<file path="config.mk">
export PLATFORM = ihp-sg13g2
export DESIGN_NAME = controller
export DESIGN_NICKNAME = d
export VERILOG_FILES = /design/src/rtl/controller.sv
export SDC_FILE = /design/constraint.sdc
export NUM_CORES = 1
export LEC_CHECK = 0
export BUFFER_PORTS_ARGS = -buffer_cell sg13g2_buf_4
export CORE_AREA = 18 18 81 84
export DETAILED_ROUTE_END_ITERATION = 8
export DIE_AREA = 0 0 99 102
export PLACE_DENSITY_LB_ADDON = 0.2
export SLEW_MARGIN = 10
export SYNTH_ARGS = -nofsm -noshare
export SYNTH_HDL_FRONTEND = slang
export SYNTH_SLANG_ARGS = --single-unit
</file>
<file path="constraint.sdc">
create_clock -name clk -period 1.5 [get_ports clk]
set_input_delay 0.3 -clock clk [delete_from_list [all_inputs] [get_ports clk]]
set_output_delay 0.3 -clock clk [all_outputs]
set_load 0.01 [all_outputs]
</file>
<file path="src/rtl/controller.sv">
// rtl/controller.sv - multicycle MIPS-subset control FSM with byte-wide instruction fetch
// Moore outputs decoded from state; pcen and R-type alucontrol are the only input-dependent outputs.
module controller (
  input  logic       clk,
  input  logic       reset,
  input  logic [5:0] op,
  input  logic [5:0] funct,
  input  logic       zero,
  output logic [2:0] alucontrol,
  output logic       alusrca,
  output logic [1:0] alusrcb,
  output logic       iord,
  output logic [3:0] irwrite,
  output logic       memtoreg,
  output logic       pcen,
  output logic       regdst,
  output logic       regwrite,
  output logic [1:0] pcsource,
  output logic       memwrite,
  output logic [3:0] state
);

  typedef enum logic [3:0] {
    FETCH1  = 4'd0,
    FETCH2  = 4'd1,
    FETCH3  = 4'd2,
    FETCH4  = 4'd3,
    DECODE  = 4'd4,
    MEMADR  = 4'd5,
    LBRD    = 4'd6,
    LBWR    = 4'd7,
    SBWR    = 4'd8,
    RTYPEEX = 4'd9,
    RTYPEWR = 4'd10,
    BEQEX   = 4'd11,
    JEX     = 4'd12,
    ADDIEX  = 4'd13
  } state_t;

  localparam logic [5:0] OP_LB    = 6'b100000;
  localparam logic [5:0] OP_SB    = 6'b101000;
  localparam logic [5:0] OP_RTYPE = 6'b000000;
  localparam logic [5:0] OP_BEQ   = 6'b000100;
  localparam logic [5:0] OP_J     = 6'b000010;
  localparam logic [5:0] OP_ADDI  = 6'b001000;

  state_t state_q;
  state_t next_state;
  logic   from_addi;
  logic   pcwrite;
  logic   branch;
  logic   regwrite_raw;
  logic   memwrite_raw;
  logic [3:0] irwrite_raw;

  // from_addi lets RTYPEWR double as the ADDI write-back state with rt as destination
  always_ff @(posedge clk or posedge reset) begin
    if (reset) begin
      state_q   <= FETCH1;
      from_addi <= 1'b0;
    end else begin
      state_q   <= next_state;
      from_addi <= (state_q == ADDIEX);
    end
  end

  always_comb begin
    next_state = FETCH1;
    case (state_q)
      FETCH1:  next_state = FETCH2;
      FETCH2:  next_state = FETCH3;
      FETCH3:  next_state = FETCH4;
      FETCH4:  next_state = DECODE;
      DECODE: begin
        case (op)
          OP_LB, OP_SB: next_state = MEMADR;
          OP_RTYPE:     next_state = RTYPEEX;
          OP_BEQ:       next_state = BEQEX;
          OP_J:         next_state = JEX;
          OP_ADDI:      next_state = ADDIEX;
          default:      next_state = FETCH1;
        endcase
      end
      MEMADR:  next_state = (op == OP_LB) ? LBRD : SBWR;
      LBRD:    next_state = LBWR;
      RTYPEEX: next_state = RTYPEWR;
      ADDIEX:  next_state = RTYPEWR;
      default: next_state = FETCH1;
    endcase
  end

  always_comb begin
    alucontrol   = 3'b010;
    alusrca      = 1'b0;
    alusrcb      = 2'b00;
    iord         = 1'b0;
    irwrite_raw  = 4'b0000;
    memtoreg     = 1'b0;
    regdst       = 1'b0;
    regwrite_raw = 1'b0;
    pcsource     = 2'b00;
    memwrite_raw = 1'b0;
    pcwrite      = 1'b0;
    branch       = 1'b0;
    case (state_q)
      FETCH1: begin irwrite_raw = 4'b0001; alusrcb = 2'b01; pcwrite = 1'b1; end
      FETCH2: begin irwrite_raw = 4'b0010; alusrcb = 2'b01; pcwrite = 1'b1; end
      FETCH3: begin irwrite_raw = 4'b0100; alusrcb = 2'b01; pcwrite = 1'b1; end
      FETCH4: begin irwrite_raw = 4'b1000; alusrcb = 2'b01; pcwrite = 1'b1; end
      DECODE: alusrcb = 2'b11;
      MEMADR, ADDIEX: begin alusrca = 1'b1; alusrcb = 2'b10; end
      LBRD:   iord = 1'b1;
      LBWR:   begin regwrite_raw = 1'b1; memtoreg = 1'b1; end
      SBWR:   begin iord = 1'b1; memwrite_raw = 1'b1; end
      RTYPEEX: begin
        alusrca = 1'b1;
        case (funct)
          6'b100010: alucontrol = 3'b110;
          6'b100100: alucontrol = 3'b000;
          6'b100101: alucontrol = 3'b001;
          6'b101010: alucontrol = 3'b111;
          default:   alucontrol = 3'b010;
        endcase
      end
      RTYPEWR: begin regwrite_raw = 1'b1; regdst = ~from_addi; end
      BEQEX: begin
        alusrca    = 1'b1;
        alucontrol = 3'b110;
        pcsource   = 2'b01;
        branch     = 1'b1;
      end
      JEX:    begin pcsource = 2'b10; pcwrite = 1'b1; end
      default: ;
    endcase
  end

  // write strobes are held off for the whole reset interval, not just until the next edge
  assign irwrite  = reset ? 4'b0000 : irwrite_raw;
  assign regwrite = regwrite_raw & ~reset;
  assign memwrite = memwrite_raw & ~reset;
  assign pcen     = (pcwrite | (branch & zero)) & ~reset;
  assign state    = state_q;

endmodule

</file>
<file path="ihp-sg13g2_excerpts/config.mk">
# Some lines of ihp-sg13g2/config.mk
# A value set with ?= is a default, which the design's own settings replace.
export DONT_USE_CELLS += \
sg13g2_lgcp_1 \
sg13g2_sighold \
sg13g2_slgcp_1 \
sg13g2_dfrbp_2
export MIN_ROUTING_LAYER    ?= Metal2
export MAX_ROUTING_LAYER    ?= Metal5
</file>
<file path="ihp-sg13g2_excerpts/tech.lef">
# Some lines of ihp-sg13g2/lef/sg13g2_tech.lef
LAYER Metal2
  TYPE ROUTING ;
  DIRECTION VERTICAL ;
  PITCH 0.48 ;
  WIDTH 0.20 ;
END Metal2
LAYER Metal3
  TYPE ROUTING ;
  DIRECTION HORIZONTAL ;
  PITCH 0.42 ;
  WIDTH 0.20 ;
END Metal3
LAYER Metal4
  TYPE ROUTING ;
  DIRECTION VERTICAL ;
  PITCH 0.48 ;
  WIDTH 0.20 ;
END Metal4
LAYER Metal5
  TYPE ROUTING ;
  DIRECTION HORIZONTAL ;
  PITCH 0.42 ;
  WIDTH 0.20 ;
END Metal5
# Some lines of ihp-sg13g2/lef/sg13g2_stdcell.lef
SITE CoreSite
  CLASS CORE ;
  SIZE 0.48 BY 3.78 ;
END CoreSite
</file>
<file path="ihp-sg13g2_excerpts/setRC.tcl">
# Some lines of ihp-sg13g2/setRC.tcl
# Resistance in kohm and capacitance in pF, per um of wire. Final timing uses extracted values instead.
set_layer_rc -layer Metal2 -resistance 2.53519E-03 -capacitance 1.69121E-04
set_layer_rc -layer Metal3 -resistance 1.54329E-03 -capacitance 1.82832E-04
set_layer_rc -layer Metal4 -resistance 6.31424E-04 -capacitance 1.66454E-04
set_layer_rc -layer Metal5 -resistance 6.84051E-04 -capacitance 8.57431E-05
set_wire_rc -signal -resistance 2.07259E-03 -capacitance 1.73072E-04
set_wire_rc -clock -resistance 2.48603E-03 -capacitance 1.44812E-04
</file>
<file path="ihp-sg13g2_excerpts/cells.lib">
/* An excerpt, not the whole library; the values are those that the flow read. Cells: for some kinds
   of gate, the type with the most instances after synthesis (run 1). It also covers part of the
   worst setup path after layout (run 1). Some of that path's arcs have their delay table, with only
   the index points near the path's slews and loads. Further tables are examples, with their first
   few index points only. Other cells, attributes and tables are omitted. */
/* ihp-sg13g2/lib/sg13g2_stdcell_typ_1p20V_25C.lib */
library (sg13g2_stdcell_typ_1p20V_25C) {
  delay_model : table_lookup;
  capacitive_load_unit (1,pf);
  leakage_power_unit : "1pW";
  time_unit : "1ns";
  voltage_unit : "1V";
  input_threshold_pct_fall : 50;
  input_threshold_pct_rise : 50;
  nom_temperature : 25;
  nom_voltage : 1.2;
  output_threshold_pct_fall : 50;
  output_threshold_pct_rise : 50;
  slew_lower_threshold_pct_fall : 20;
  slew_lower_threshold_pct_rise : 20;
  slew_upper_threshold_pct_fall : 80;
  slew_upper_threshold_pct_rise : 80;
  operating_conditions (sg13g2_stdcell_typ_1p20V_25C) {
    process : 1;
    temperature : 25;
    voltage : 1.2;
  }
  lu_table_template (TIMING_DELAY_7x7ds1) {
    variable_1 : input_net_transition;
    variable_2 : total_output_net_capacitance;
  }
  power_lut_template (passive_POWER_7x1ds1) {
    variable_1 : input_transition_time;
  }
  cell (sg13g2_a21oi_1) {
    area : 9.072;
    cell_leakage_power : 114.477;
    pin (Y) {
      direction : "output";
      function : "!((A1*A2)+B1)";
    }
    pin (A1) {
      direction : "input";
      capacitance : 0.00301392;
    }
    pin (A2) {
      direction : "input";
      capacitance : 0.00304949;
    }
    pin (B1) {
      direction : "input";
      capacitance : 0.00287829;
    }
  }
  cell (sg13g2_buf_4) {
    area : 14.5152;
    pin (X) {
      direction : "output";
      function : "A";
      timing () {
        related_pin : "A";
        timing_sense : positive_unate;
        timing_type : combinational;
        cell_rise (TIMING_DELAY_7x7ds1) {
          index_1 ("0.0186, 0.0966");
          index_2 ("0.001, 0.0936");
          values ( \
            "0.0708627, 0.146472", \
            "0.112562, 0.189354" \
          );
        }
      }
    }
    pin (A) {
      direction : "input";
      capacitance : 0.00370215;
    }
  }
  cell (sg13g2_dfrbpq_1) {
    area : 48.9888;
    cell_leakage_power : 510.516;
    pin (Q) {
      direction : "output";
      function : "IQ";
      timing () {
        related_pin : "CLK";
        timing_sense : non_unate;
        timing_type : rising_edge;
        cell_rise (TIMING_DELAY_7x7ds1) {
          index_1 ("0.0186, 0.0966, 0.174");
          index_2 ("0.0234, 0.039, 0.0648");
          values ( \
            "0.221556, 0.264872, 0.336742", \
            "0.259702, 0.303134, 0.374646", \
            "0.28525, 0.328671, 0.400172" \
          );
        }
      }
    }
    pin (CLK) {
      direction : "input";
      capacitance : 0.00276968;
      internal_power () {
        rise_power (passive_POWER_7x1ds1) {
          index_1 ("0.0186, 0.0966, 0.174");
          values ( \
            "0.0110468, 0.0106605, 0.0106869" \
          );
        }
      }
    }
    pin (D) {
      direction : "input";
      capacitance : 0.00141962;
    }
    pin (RESET_B) {
      direction : "input";
      capacitance : 0.00508666;
    }
    ff (IQ,IQN) {
      clear : "RESET_B'";
      clocked_on : "CLK";
      next_state : "D";
    }
  }
  cell (sg13g2_nand2b_1) {
    area : 9.072;
    cell_leakage_power : 128.618;
    pin (Y) {
      direction : "output";
      function : "!(!A_N*B)";
      timing () {
        related_pin : "A_N";
        timing_sense : positive_unate;
        timing_type : combinational;
        cell_fall (TIMING_DELAY_7x7ds1) {
          index_1 ("0.0186, 0.0966, 0.174");
          index_2 ("0.001, 0.0234");
          values ( \
            "0.0626503, 0.158686", \
            "0.0948581, 0.191487", \
            "0.11484, 0.211766" \
          );
        }
      }
      timing () {
        related_pin : "B";
        timing_sense : negative_unate;
        timing_type : combinational;
        cell_rise (TIMING_DELAY_7x7ds1) {
          index_1 ("0.0186, 0.0966");
          index_2 ("0.001, 0.0234, 0.039");
          values ( \
            "0.0261567, 0.0904872, 0.133911", \
            "0.0523392, 0.133828, 0.178331" \
          );
        }
        cell_fall (TIMING_DELAY_7x7ds1) {
          index_1 ("0.0966, 0.174");
          index_2 ("0.001, 0.0234");
          values ( \
            "0.0611691, 0.167966", \
            "0.0754259, 0.198831" \
          );
        }
      }
    }
    pin (A_N) {
      direction : "input";
      capacitance : 0.00224218;
    }
    pin (B) {
      direction : "input";
      capacitance : 0.00302537;
    }
  }
  cell (sg13g2_nor2_1) {
    area : 7.2576;
    cell_leakage_power : 82.9235;
    pin (Y) {
      direction : "output";
      function : "!(A+B)";
    }
    pin (A) {
      direction : "input";
      capacitance : 0.00304068;
    }
    pin (B) {
      direction : "input";
      capacitance : 0.00291906;
    }
  }
  cell (sg13g2_or4_1) {
    area : 14.5152;
    pin (X) {
      direction : "output";
      function : "(A+B+C+D)";
      timing () {
        related_pin : "C";
        timing_sense : positive_unate;
        timing_type : combinational;
        cell_fall (TIMING_DELAY_7x7ds1) {
          index_1 ("0.0966, 0.174");
          index_2 ("0.001, 0.0234");
          values ( \
            "0.191865, 0.279143", \
            "0.213231, 0.301363" \
          );
        }
      }
    }
    pin (A) {
      direction : "input";
      capacitance : 0.00258785;
    }
    pin (B) {
      direction : "input";
      capacitance : 0.00249715;
    }
    pin (C) {
      direction : "input";
      capacitance : 0.00246439;
    }
    pin (D) {
      direction : "input";
      capacitance : 0.00238229;
    }
  }
}
</file>
== Word level (Yosys, flattened, before mapping) ==
Index checks and enable logic that the tools add are counted.

* Equality and inequality tests: 22
* Bitwise gates (word level): 7
* Muxes and demuxes: 17
* Reduce and logical (&&, ||, !) cells: 10

{| class="wikitable"
|+ Operator list
! kind !! number
|-
| equality test 6 bit, second input constant || 6
|-
| case mux 4 bit (8 select lines) || 1
|-
| equality test 4 bit, second input constant || 6
|-
| case mux 4 bit (5 select lines) || 1
|-
| equality test 4 x 3 -> 1 bit, second input constant || 4
|-
| case mux 4 bit (4 select lines) || 1
|-
| case mux 3 bit (4 select lines) || 1
|-
| OR reduction 2 bit || 5
|-
| equality test 4 x 2 -> 1 bit, second input constant || 2
|-
| 2-to-1 mux 1 bit || 8
|-
| 2-to-1 mux 4 bit || 2
|-
| OR reduction 4 bit || 2
|-
| equality test 6 x 2 -> 1 bit, second input constant || 1
|-
| equality test 6 x 3 -> 1 bit, second input constant || 1
|-
| equality test 6 x 4 -> 1 bit, second input constant || 1
|-
| zero test 6 bit || 1
|-
| case mux 2 bit (3 select lines) || 1
|-
| case mux 3 bit (2 select lines) || 1
|-
| OR reduction 5 bit || 1
|-
| AND 1 bit || 4
|-
| equality test 4 x 1 -> 1 bit, second input constant || 1
|-
| zero test 4 bit || 1
|-
| case mux 2 bit (2 select lines) || 1
|-
| NOT 1 bit || 2
|-
| OR 1 bit || 1
|}

* Output and inout port bits: 22
* Input bits: 15
* Register bits: 5

== Logic depth before layout (Yosys ltp) ==
Gate-level depths: netlist (run 1).

* Word-level depth: 5
* Gate-level depth with buffers: 5
* Depth with buffers taken out: 4

== Least setup slack after synthesis (run 1) ==
No wires, ideal clock.

* Path type: register to output
* Start point: register state_q[1] (netlist: state[1])
* End point: output port pcen
* Cell stages (with the launch flop): 6
* Path slack: 445 ps
* Arrival: 755 ps
* Cell sequence: dfrbpq_1 buf_16 or2_2 nor2_1 nor2_1 nor2_1

* Cells in the longest elaborated chain, start to end: 5

{| class="wikitable"
|+ Ends and longest elaborated chain
! item !! RTL line !! text
|-
| from (decl) || 47 || <nowiki>state_t state_q;</nowiki>
|-
| from (signal assigned) || 62 || <nowiki>state_q <= next_state;</nowiki>
|-
| equality test 4 x 2 -> 1 bit, or another cell as far along || 105 || <nowiki>case (state_q)</nowiki>
|-
| OR reduction 5 bit (no line) or 2-to-1 mux 1 bit (tied branches) || n/a ||
|-
| 2-to-1 mux 1 bit or AND 1 bit (tied branches) || 105, 141 ||
|-
| OR 1 bit (*) || 141 || <nowiki>assign pcen = (pcwrite | (branch & zero)) & ~reset;</nowiki>
|-
| AND 1 bit (*) || 141 ||
|-
| to (decl) || 15 || <nowiki>output logic pcen,</nowiki>
|}

Mark *: on every way between the ends. The rest lies on a longest branch, timed or not.

== Worst setup path after layout (run 1) ==
* Start point: register state_q[0] (netlist: state[0])
* End point: output port alucontrol[2]

* Cells in the longest elaborated chain, start to end: 2

{| class="wikitable"
|+ Ends and longest elaborated chain
! item !! RTL line !! text
|-
| equality test 4 bit || 105 ||
|-
| case mux 3 bit (2 select lines) (*) || 105 ||
|-
| to (decl) || 9 || <nowiki>output logic [2:0] alucontrol,</nowiki>
|}

Marks and branches as above.

== The excerpt's cells in the synthesized netlist (run 1) ==
{| class="wikitable"
|+ Cells by type
! cell !! number !! area of all instances (µm²)
|-
| nor2_1 || 16 || 116.1
|-
| nand2b_1 || 9 || 81.6
|-
| a21oi_1 || 8 || 72.6
|-
| dfrbpq_1 || 5 || 244.9
|-
| or4_1 || 1 || 14.5
|-
| types not in the excerpt (20) || 45 || 486.2
|-
| all cells || 84 || 1016.0
|}

== Cell delays on the worst setup path of the routed design (run 1) ==
Loads are pin plus wire capacitance. Wire resistance can move a delay away from a plain table lookup.

* Path type: register to output
* Clock arrival at the launching flip-flop: 0.1408 ns

{| class="wikitable"
|+ Arc by arc
! cell !! pins !! transitions !! input wire delay (ns) !! slew at the input (ns) !! fanout !! output load (pF) !! cell delay (ns)
|-
| dfrbpq_1 || CLK -> Q || rise -> rise || 0.0000 || 0.0379 || 8 || 0.0335 || 0.2590
|-
| nand2b_1 || B -> Y || rise -> fall || 0.0002 || 0.1413 || 3 || 0.0136 || 0.1347
|-
| or4_1 || C -> X || fall -> fall || 0.0001 || 0.1013 || 3 || 0.0093 || 0.2255
|-
| nand2b_1 || A_N -> Y || fall -> fall || 0.0000 || 0.0612 || 1 || 0.0054 || 0.0993
|-
| nand2b_1 || B -> Y || fall -> rise || 0.0001 || 0.0563 || 1 || 0.0051 || 0.0520
|-
| buf_4 || A -> X || rise -> rise || 0.0000 || 0.0412 || 1 || 0.0126 || 0.0925
|}

* Arrival: 1.0045 ns
* Data required time: 1.2000 ns
* Path slack: 0.1955 ns

==> summary.txt, run 1 <==
number of distinct standard cells referenced by the synthesized netlist -> 25
number of port buffers -> 36
final non-filler cell total -> 124
hold slack final -> 0.332 ns
gate family responsible for the most delay along the worst path -> simple AND/OR/NAND/NOR gates
number of endpoints failing setup at the final stage -> 0
cell at the root of the clock tree -> buf_2
CTS H-tree lvls -> 1
maximum ir drop on the vdd rail -> 4800 uV
CTS Buf Count -> 3
largest fanout on the critical path -> 8
die boundary height -> 102 um
Max stage delay cell, worst path -> dfrbpq_1
IO Pins -> 37
initial antenna violation count -> 0
leakage power summed over all cells -> 166 nW
number of DRC markers in iteration 0 -> 44
Max Fclk -> 0.767 GHz
pins over their slew limit -> 0
number of global-route vias before repair -> 718
overall track demand over capacity in global routing -> 4.20%
net count after synthesis -> 99
routability congestion estimate -> 0.490
Data arrival, critical path -> 1.00 ns
max-fanout violation count -> 0
clock sinks -> 5
setup repair after global routing missed its margin -> false
cell area after synthesis -> 1020 um^2
critical setup path kind -> reg -> out
antenna-violating nets left -> 0
Metal3 track demand over resource in global routing -> 6.32%
placed instance count -> 120
Post-route DRC -> 0
final critical path time including I/O delays and setup -> 1.30 ns
slew at the pin with the worst max-slew slack -> 0.194 ns
Post-Synthesis Cells -> 84
CTS tree -> done
Post CTS Setup Buffer Count -> 0
ordered list of cells on the worst path -> nand2b_1, or4_1, nand2b_1, nand2b_1, buf_4
row cnt -> 17
wire length reported by the detailed router -> 2820 um
area of the die -> 10100 um^2
post-detailed-placement half-perimeter wirelength -> 2450 um
hold buffers post-CTS -> 0
final net count -> 140
via/cell ratio -> 5.41
Pre-Repair DR Iteration Count -> 3
largest net degree at the start of global routing -> 9
floorplan core area -> 4010 um^2
tap cell count -> 0
outcome -> finished clean
post-route fraction of the period consumed by the critical path -> 87.0%
critical path capture point type -> output port
register bit total from synthesis -> 5
total power per unit cell area -> 541 nW/um^2
synthesis-to-layout area growth -> 49.3%
layout cell share with drive strength beyond 1 -> 35.5%
global-route wire length before repair -> 4620 um
fillcell total -> 272
required time reported for the critical path endpoint -> 1.20 ns
via count -> 671
remaining max-slew budget at the tightest pin -> 92.3%
sequential share of the synthesized area -> 24.1%
Metal4 global-route usage -> 0%
Initial Util -> 25.3%
WL/cell -> 22.7 um
Resized cells post-CTS -> 0
overflow left after global routing -> 0
most congested layer reported by global routing -> Metal2
synthesized area per cell -> 12.1 um^2
type of the worst min-delay path -> reg -> reg
horizontal die dimension -> 99 um
cell seen most often among critical-path stages -> nand2b_1
clock-pin transition on the worst setup and hold timing paths -> 0.04 ns
diode count -> 0
Sum Neg Setup Slack -> 0 ns
buffer and inverter count on the worst path -> 1
final hold violation count -> 0
Syn. warnings -> 1
CP max stage delay -> 0.26 ns
clock insertion delay at the later pin of the skew report -> 0.14 ns
maximum clock path buffer count -> 2
max cap viols -> 0
global routing Metal2 resource utilization -> 11.0%
crit path launch type -> flop
clock tree skew after final layout -> 0.00133 ns
## worst register-to-register path: cells and delay by family (launching register included)
family                 cells  stage delay (ns)
buffers and inverters      1             0.18
AND/OR/NAND/NOR            2             0.29
AO/OA/AOI/OAI              1             0.15
flip-flops                 1             0.26
## registers in the layout, summed over array words and instances (netlist names)
name and cells:
state 4, from_addi 1
## cells in the mapped netlist
cell / instances / area share [%]
buf_2: 2 / 1.8
mux2_1: 1 / 1.8
or2_2: 1 / 1.1
xor2_1: 1 / 1.4
or4_1: 1 / 1.4
o21ai_1: 4 / 3.6
nand3_1: 4 / 3.6
nand2_1: 5 / 3.6
a21oi_1: 8 / 7.1
buf_8: 1 / 2.3
buf_16: 1 / 4.5
dfrbpq_1: 5 / 24
and2_1: 1 / 0.89
or2_1: 2 / 1.8
xnor2_1: 1 / 1.4
nor3_2: 1 / 1.6
inv_1: 5 / 2.7
a221oi_1: 1 / 1.4
nand2b_1: 9 / 8.0
a22oi_1: 2 / 2.1
nor4_2: 1 / 2.1
nor2_1: 16 / 11
nand3b_1: 1 / 1.3
nor2b_1: 3 / 2.7
nor3_1: 7 / 6.3
## area by class of cell
cell class	count	area (um^2)	area share, %
clock inverter	1	5.44	0.359
sequential	5	245	16.1
multi-input combinational	70	657	43.3
clock buffer	3	27.2	1.79
inverter	5	27.2	1.79
timing repair buffer	40	555	36.6
## routing by layer
layer   wire length [um]  share of wire, %
Metal5                 0                 0
Metal4                21              0.75
Metal2              1470                52
Metal3              1330                47
## metrics by stage
stage | total power [mW] | setup WS (ns) | instance area (um^2) | util (%)
after detailed placement | 0.759 | 0.312 | 1480 | 37.0
after global placement | 0.764 | 0.313 | 1480 | 37.0
after CTS | 0.834 | 0.170 | 1520 | 37.8
after floorplan | 0.596 | 0.445 | 1020 | -
after global routing | 0.901 | 0.0456 | 1520 | 37.8
final | 0.820 | 0.195 | 1520 | 37.8
## final timing paths
path                            startpoint  slack (ns)  cells after the start             to
worst max-delay path              state[0]        0.20                      5  alucontrol[2]
worst min-delay path              state[3]        0.33                      1       state[0]
worst max register to register    state[0]        0.48                      4       state[2]
worst min register to register    state[3]        0.33                      1       state[0]
max in group asynchronous            reset        0.96                      2       state[2]
min in group asynchronous            reset        0.52                      2       state[0]
## layout by cell type, fill, tap and decap left out
master and instances:
and2_1 1, xnor2_1 1, buf_1 2, a221oi_1 1
nor3_2 1, nand2b_1 9, nor4_2 1, a21oi_1 8
nand3b_1 1, nor2b_1 3, xor2_1 1, nor2_1 16
buf_4 36, nor3_1 7, nand2_1 5, inv_1 6
o21ai_1 4, a22oi_1 2, or2_2 1, or4_1 1
buf_2 5, dfrbpq_1 5, mux2_1 1, nand3_1 4
or2_1 2
## cell families (layout without fill, tap and decap cells)
family / after synthesis / count (layout) / synth area share [%]
compound gates: 15 / 15 / 14.3
xor+xnor: 2 / 2 / 2.86
buf+inv: 9 / 49 / 11.3
flops: 5 / 5 / 24.1
mux: 1 / 1 / 1.79
simple gates: 52 / 52 / 45.7
## report_power, final
part / switching, mW / total (mW) / internal [mW]
Clock: 0.0338 / 0.0752 / 0.0412
Combinational: 0.225 / 0.469 / 0.244
Sequential: 0.0371 / 0.276 / 0.239
Total: 0.296 / 0.820 / 0.524
Note: power is estimated with default switching activity, not from simulation.
==> inputs of run 2 (changes only) <==
--- a/config.mk
+++ b/config.mk
@@ -6,6 +6,7 @@
 export NUM_CORES = 1
 export LEC_CHECK = 0
 export BUFFER_PORTS_ARGS = -buffer_cell sg13g2_buf_4
+export CAP_MARGIN = 0
 export CORE_AREA = 18 18 81 84
 export DETAILED_ROUTE_END_ITERATION = 8
 export DIE_AREA = 0 0 99 102
==> constraint.sdc (replaced) <==
create_clock -name clk -period 1.53 [get_ports clk]
set_input_delay 0.306 -clock clk [delete_from_list [all_inputs] [get_ports clk]]
set_output_delay 0.306 -clock clk [all_outputs]
set_load 0.01 [all_outputs]
==> run 2 against run 1 <==
  * Sequential cell count unchanged
  * Final cell count unchanged
  * Sequential power about the same
  * Clock power up 2%
  * Setup slack worse by 0.0011 ns
  * First-iteration DRC count up 18%
  * Largest power group unchanged
  * Critical path depth unchanged
  * Hold slack better by 0.035 ns
  * Wire length up 4.8%
  * Register-to-register slack better by 0.02 ns
==> summary.txt, run 2 (same netlist as run 1, synthesis figures left out) <==
final critical path time including I/O delays and setup -> 1.34 ns
tap cell count -> 0 (unchanged)
row cnt -> 17 (unchanged)
routed wire length on Metal4 -> 32 um (was 21 um)
floorplan core area -> 4010 um^2 (unchanged)
Max Fclk -> 0.749 GHz
layout cell share with drive strength beyond 1 -> 34.7% (was 35.5%)
maximum clock path buffer count -> 2 (unchanged)
number of flip-flops under the largest register name -> 4 (unchanged)
placed instance count -> 120 (unchanged)
wire length reported by the detailed router -> 2950 um (was 2820 um)
total power draw -> 0.813 mW (was 0.820 mW)
switching power -> 0.303 mW (was 0.296 mW)
type of the worst min-delay path -> in -> reg (was reg -> reg)
required time reported for the critical path endpoint -> 1.22 ns (was 1.20 ns)
total length of routed Metal3 wires -> 1380 um (was 1330 um)
via/cell ratio -> 5.54 (was 5.41)
WL/cell -> 23.8 um (was 22.7 um)
hold buffers post-CTS -> 0 (unchanged)
IO Pins -> 37 (unchanged)
post-detailed-placement half-perimeter wirelength -> 2540 um (was 2450 um)
largest net degree at the start of global routing -> 9 (unchanged)
area of combinational cells with multiple inputs -> 657 um^2 (unchanged)
Initial Util -> 25.3% (unchanged)
critical path capture point type -> output port (unchanged)
Reg-to-Reg Start -> state[0] (unchanged)
post-route setup slack -> 0.194 ns (was 0.195 ns)
final non-filler cell total -> 124 (unchanged)
pins over their slew limit -> 0 (unchanged)
final net count -> 140 (unchanged)
remaining max-slew budget at the tightest pin -> 91.8% (was 92.3%)
clock sinks -> 5 (unchanged)
area of the die -> 10100 um^2 (unchanged)
largest fanout on the critical path -> 8 (unchanged)
Critical Path Start -> state[3] (was state[0])
CTS tree -> done (unchanged)
CTS Buf Count -> 3 (unchanged)
synthesis-to-layout area growth -> 49.1% (was 49.3%)
leakage power summed over all cells -> 163 nW (was 166 nW)
outcome -> finished clean (unchanged)
number of endpoints failing setup at the final stage -> 0 (unchanged)
horizontal die dimension -> 99 um (unchanged)
max-fanout violation count -> 0 (unchanged)
part of the power in combinational logic -> 56.8% (was 57.2%)
setup repair after global routing missed its margin -> false (unchanged)
number of global-route vias before repair -> 724 (was 718)
cell area after placement -> 1480 um^2 (about the same)
clock network power share -> 9.4% (was 9.2%)
Non-Filler Cell Area, Final -> 1520 um^2 (about the same)
fillcell total -> 282 (was 272)
die boundary height -> 102 um (unchanged)
final hold violation count -> 0 (unchanged)
antenna-violating nets left -> 0 (unchanged)
overflow left after global routing -> 0 (unchanged)
CTS H-tree lvls -> 1 (unchanged)
Resized cells post-CTS -> 0 (unchanged)
Pre-Repair DR Iteration Count -> 4 (was 3)
clock tree skew after final layout -> 0.00248 ns (was 0.00133 ns)
clock-pin transition on the worst setup and hold timing paths -> 0.04 ns (about the same)
Post CTS Setup Buffer Count -> 0 (unchanged)
Sum Neg Setup Slack -> 0 ns (unchanged)
maximum ir drop on the vdd rail -> 4070 uV (was 4800 uV)
Post-route DRC -> 0 (unchanged)
fraction of power spent switching nets -> 37.2% (was 36.1%)
part of the total power dissipated in sequential elements -> 33.8% (was 33.6%)
slew at the pin with the worst max-slew slack -> 0.206 ns (was 0.194 ns)
initial antenna violation count -> 0 (unchanged)
via count -> 687 (was 671)
cell at the root of the clock tree -> buf_2 (unchanged)
post-route fraction of the period consumed by the critical path -> 87.3%
global-route wire length before repair -> 4620 um (about the same)
uppermost routed layer -> Metal4 (unchanged)
number of DRC markers in iteration 0 -> 52 (was 44)
Metal2 routed wirelength after detailed routing -> 1540 um (was 1470 um)
critical setup path kind -> reg -> out (unchanged)
max cap viols -> 0 (unchanged)
number of port buffers -> 36 (unchanged)
commonest non-fill, non-tap cells in the layout -> 36 x buf_4, 16 x nor2_1, 9 x nand2b_1, 8 x a21oi_1, 7 x nor3_1 (unchanged)
total power per unit cell area -> 537 nW/um^2 (was 541 nW/um^2)
startpoint of the tightest hold check path -> op[2] (was state[3])
clock insertion delay at the later pin of the skew report -> 0.14 ns (about the same)
FF+latch area -> 245 um^2 (unchanged)
Data arrival, critical path -> 1.03 ns (was 1.00 ns)
worst slack at placement -> 0.291 ns (was 0.312 ns)
overall track demand over capacity in global routing -> 4.23% (was 4.20%)
diode count -> 0 (unchanged)
routability congestion estimate -> 0.490 (about the same)
commonest non-fill, non-tap cell in the layout -> buf_4 (unchanged)
crit path launch type -> flop (unchanged)
Cell Int Power -> 0.511 mW (was 0.524 mW)
-- run 2: cell types whose count changed in the layout (fill, tap and decap cells not counted) --
cell	change
buf_1	+1
buf_2	-1
-- run 2: layout make-up --
| class | instances | share of cell area (%) |
|---|---|---|
| Timing Repair Buffer | 40 | 36.5 |
| Inverter | 5 | 1.80 |
| Multi-Input combinational cell | 70 | 43.4 |
| Sequential cell | 5 | 16.2 |
| Clock inverter | 1 | 0.359 |
| Clock buffer | 3 | 1.80 |
-- run 2: worst paths after layout --
kind                              to  slack, ns  cells after the start
min                         state[1]       0.37                      3
max in group asynchronous   state[2]       0.98                      2
min reg2reg                from_addi       0.38                      2
min in group asynchronous   state[0]       0.52                      2
max                             iord       0.19                      5
max reg2reg                 state[2]       0.50                      4
-- run 2: metal layers --
metal	GRT usage [%]	vias to the layer above
Metal2	10.8	315
Metal3	6.54	4
Metal5	0	-
Metal4	0	0
Metal1	-	368
-- run 2: critical path, cell delays in order, from the launching register on --
cell	delay, ns
dfrbpq_1	0.23
buf_2	0.14
nand2b_1	0.18
mux2_1	0.16
nor2_1	0.07
buf_4	0.11
-- run 2: power by group through the flow --
stage                     Clock, mW  Sequential [mW]  Combinational [mW]
after floorplan                   0            0.269               0.316
after global routing         0.0871            0.281               0.513
final                        0.0769            0.275               0.462
after global placement            0            0.275               0.471
after detailed placement          0            0.277               0.470
after CTS                    0.0785            0.275               0.472
-- run 2: per-stage QoR --
step	util, %	hold WS [ns]
floorplan	-	0.334
global placement	37.0	0.347
detailed placement	37.0	0.361
CTS	37.8	0.366
global route	37.8	0.371
finish	37.8	0.367
==> inputs of run 3 (changes only) <==
--- a/config.mk
+++ b/config.mk
@@ -5,11 +5,11 @@
 export SDC_FILE = /design/constraint.sdc
 export NUM_CORES = 1
 export LEC_CHECK = 0
-export BUFFER_PORTS_ARGS = -buffer_cell sg13g2_buf_4
 export CAP_MARGIN = 0
 export CORE_AREA = 18 18 81 84
 export DETAILED_ROUTE_END_ITERATION = 8
 export DIE_AREA = 0 0 99 102
+export DONT_BUFFER_PORTS = 1
 export PLACE_DENSITY_LB_ADDON = 0.2
 export SLEW_MARGIN = 10
 export SYNTH_ARGS = -nofsm -noshare
==> constraint.sdc (replaced) <==
create_clock -name clk -period 1.15 [get_ports clk]
set_input_delay 0.23 -clock clk [delete_from_list [all_inputs] [get_ports clk]]
set_output_delay 0.23 -clock clk [all_outputs]
set_load 0.01 [all_outputs]
==> run 3 against run 2 <==
  * Sequential cell count is the same
  * First-iteration DRC count shrank 15%
  * Die area is the same
  * Highest routed layer unchanged
  * Global-route usage shrank 0.34 points
  * Setup slack lost 0.14 ns
  * Count of clock-buffer cells in the layout is the same
  * Clock power grew 34%
  * Largest power group unchanged
  * Non-clock buffer count shrank 26
  * Cell area shrank 27%
==> summary.txt, run 3 (same netlist as run 1, synthesis figures left out) <==
antenna-violating nets left -> 0 (unchanged)
Post-route DRC -> 0 (unchanged)
buffer and inverter count on the worst path -> 0 (was 2)
number of global-route vias before repair -> 614 (was 724)
area of the die -> 10100 um^2 (unchanged)
number of endpoints failing setup at the final stage -> 0 (unchanged)
Max stage delay cell, worst path -> dfrbpq_1 (unchanged)
hold buffers post-CTS -> 0 (unchanged)
post-route fraction of the period consumed by the critical path -> 95.0%
via count -> 606 (was 687)
global-route wire length before repair -> 4160 um (was 4620 um)
maximum clock path buffer count -> 2 (unchanged)
worst slack at placement -> 0.165 ns (was 0.291 ns)
CP max stage delay -> 0.23 ns (about the same)
max-fanout violation count -> 0 (unchanged)
post-detailed-placement half-perimeter wirelength -> 2370 um (was 2540 um)
WL/cell -> 28.8 um (was 23.8 um)
type of the worst min-delay path -> in -> reg (unchanged)
largest fanout on the critical path -> 6 (was 8)
ordered list of cells on the worst path -> nand2b_1, or4_1, nand2b_1, nand2b_1 (was buf_2, nand2b_1, mux2_1, nor2_1, buf_4)
outcome -> finished clean (unchanged)
final non-filler cell total -> 98 (was 124)
overflow left after global routing -> 0 (unchanged)
crit path launch type -> flop (unchanged)
largest net degree at the start of global routing -> 9 (unchanged)
initial antenna violation count -> 0 (unchanged)
Pre-Repair DR Iteration Count -> 3 (was 4)
total power per unit cell area -> 878 nW/um^2 (was 537 nW/um^2)
gate family responsible for the most delay along the worst path -> simple AND/OR/NAND/NOR gates (was buffers and inverters)
leakage power summed over all cells -> 181 nW (was 163 nW)
final core utilization -> 27.6% (was 37.8%)
setup repair after global routing missed its margin -> false (unchanged)
CTS Buf Count -> 3 (unchanged)
CTS tree -> done (unchanged)
slew at the pin with the worst max-slew slack -> 0.206 ns (about the same)
synthesis-to-layout area growth -> 8.75% (was 49.1%)
max cap viols -> 0 (unchanged)
final critical path time including I/O delays and setup -> 1.09 ns
cell seen most often among critical-path stages -> nand2b_1
clock sinks -> 5 (unchanged)
horizontal die dimension -> 99 um (unchanged)
clock-pin transition on the worst setup and hold timing paths -> 0.04 ns (about the same)
clock tree skew after final layout -> 0.00141 ns (was 0.00248 ns)
final net count -> 114 (was 140)
tap cell count -> 0 (unchanged)
critical path capture point type -> output port (unchanged)
commonest non-fill, non-tap cells in the layout -> 13 x nor2_1, 9 x nand2b_1, 9 x buf_1, 8 x buf_2, 7 x a21oi_1 (was 36 x buf_4, 16 x nor2_1, 9 x nand2b_1, 8 x a21oi_1, 7 x nor3_1)
clock insertion delay at the later pin of the skew report -> 0.15 ns (was 0.14 ns)
number of DRC markers in iteration 0 -> 44 (was 52)
via/cell ratio -> 6.18 (was 5.54)
floorplan core area -> 4010 um^2 (unchanged)
Sum Neg Setup Slack -> 0 ns (unchanged)
final hold violation count -> 0 (unchanged)
number of flip-flops under the largest register name -> 4 (unchanged)
diode count -> 0 (unchanged)
Data arrival, critical path -> 0.86 ns (was 1.03 ns)
overall track demand over capacity in global routing -> 3.89% (was 4.23%)
routability congestion estimate -> 0.503 (was 0.490)
critical setup path kind -> reg -> out (unchanged)
cell at the root of the clock tree -> buf_2 (unchanged)
remaining max-slew budget at the tightest pin -> 91.8% (about the same)
wire length reported by the detailed router -> 2820 um (was 2950 um)
IO Pins -> 37 (unchanged)
required time reported for the critical path endpoint -> 0.92 ns (was 1.22 ns)
commonest non-fill, non-tap cell in the layout -> nor2_1 (was buf_4)
die boundary height -> 102 um (unchanged)
hold slack final -> 0.212 ns (was 0.367 ns)
maximum ir drop on the vdd rail -> 2350 uV (was 4070 uV)
pins over their slew limit -> 0 (unchanged)
placed instance count -> 92 (was 120)
Initial Util -> 25.3% (unchanged)
post-route setup slack -> 0.0574 ns (was 0.194 ns)
Max Fclk -> 0.915 GHz
number of port buffers -> 0 (was 36)
row cnt -> 17 (unchanged)
layout cell share with drive strength beyond 1 -> 20.4% (was 34.7%)
CTS H-tree lvls -> 1 (unchanged)
-- run 3: cell count changes in the layout (fill, tap and decap cells not counted), moves of 3 or more --
cell	delta
buf_1	+6
dfrbpq_2	+3
buf_4	-36
nor2_1	-3
nor2_2	+3
buf_2	+4
dfrbpq_1	-3
-- run 3: final timing paths --
path	slack (ns)	cells past startpoint	startpoint	to
min in group asynchronous	0.43	2	reset	state[0]
setup / recovery	0.06	4	state[2]	alucontrol[2]
setup reg to reg	0.25	4	state[2]	state[2]
max in group asynchronous	0.69	2	reset	from_addi
hold / removal	0.21	2	op[2]	state[1]
hold reg to reg	0.30	1	state[0]	state[0]
-- run 3: layer usage --
layer / track usage [%] / wire length [um]
Metal5: 0 / 0
Metal4: 0 / 11
Metal3: 6.21 / 1420
Metal2: 9.69 / 1380
-- run 3: final cells by class --
class | instances | area, um^2
sequential | 5 | 250
multi-input combinational | 70 | 684
fill | 298 | 2900
timing repair buffer | 14 | 111
inverter | 5 | 27.2
clock inverter | 1 | 5.44
clock buffer | 3 | 27.2
-- run 3: per-stage QoR --
stage                     power (mW)  area, um^2
after floorplan                0.777        1020
after global placement         0.829        1020
after detailed placement       0.820        1020
after CTS                      0.932        1060
after global routing            1.04        1100
final                          0.970        1100
-- run 3: report_power, final --
group / total [mW] / switching [mW] / internal [mW]
clock network: 0.103 / 0.0494 / 0.0539
logic: 0.495 / 0.291 / 0.204
registers: 0.371 / 0.0518 / 0.319
total: 0.970 / 0.392 / 0.577
-- run 3: repair_timing --
item	CTS	global route
setup endpoints to repair	1	12
gates resized for setup	0	13
setup buffers	1	1
hold endpoints to repair	0	0
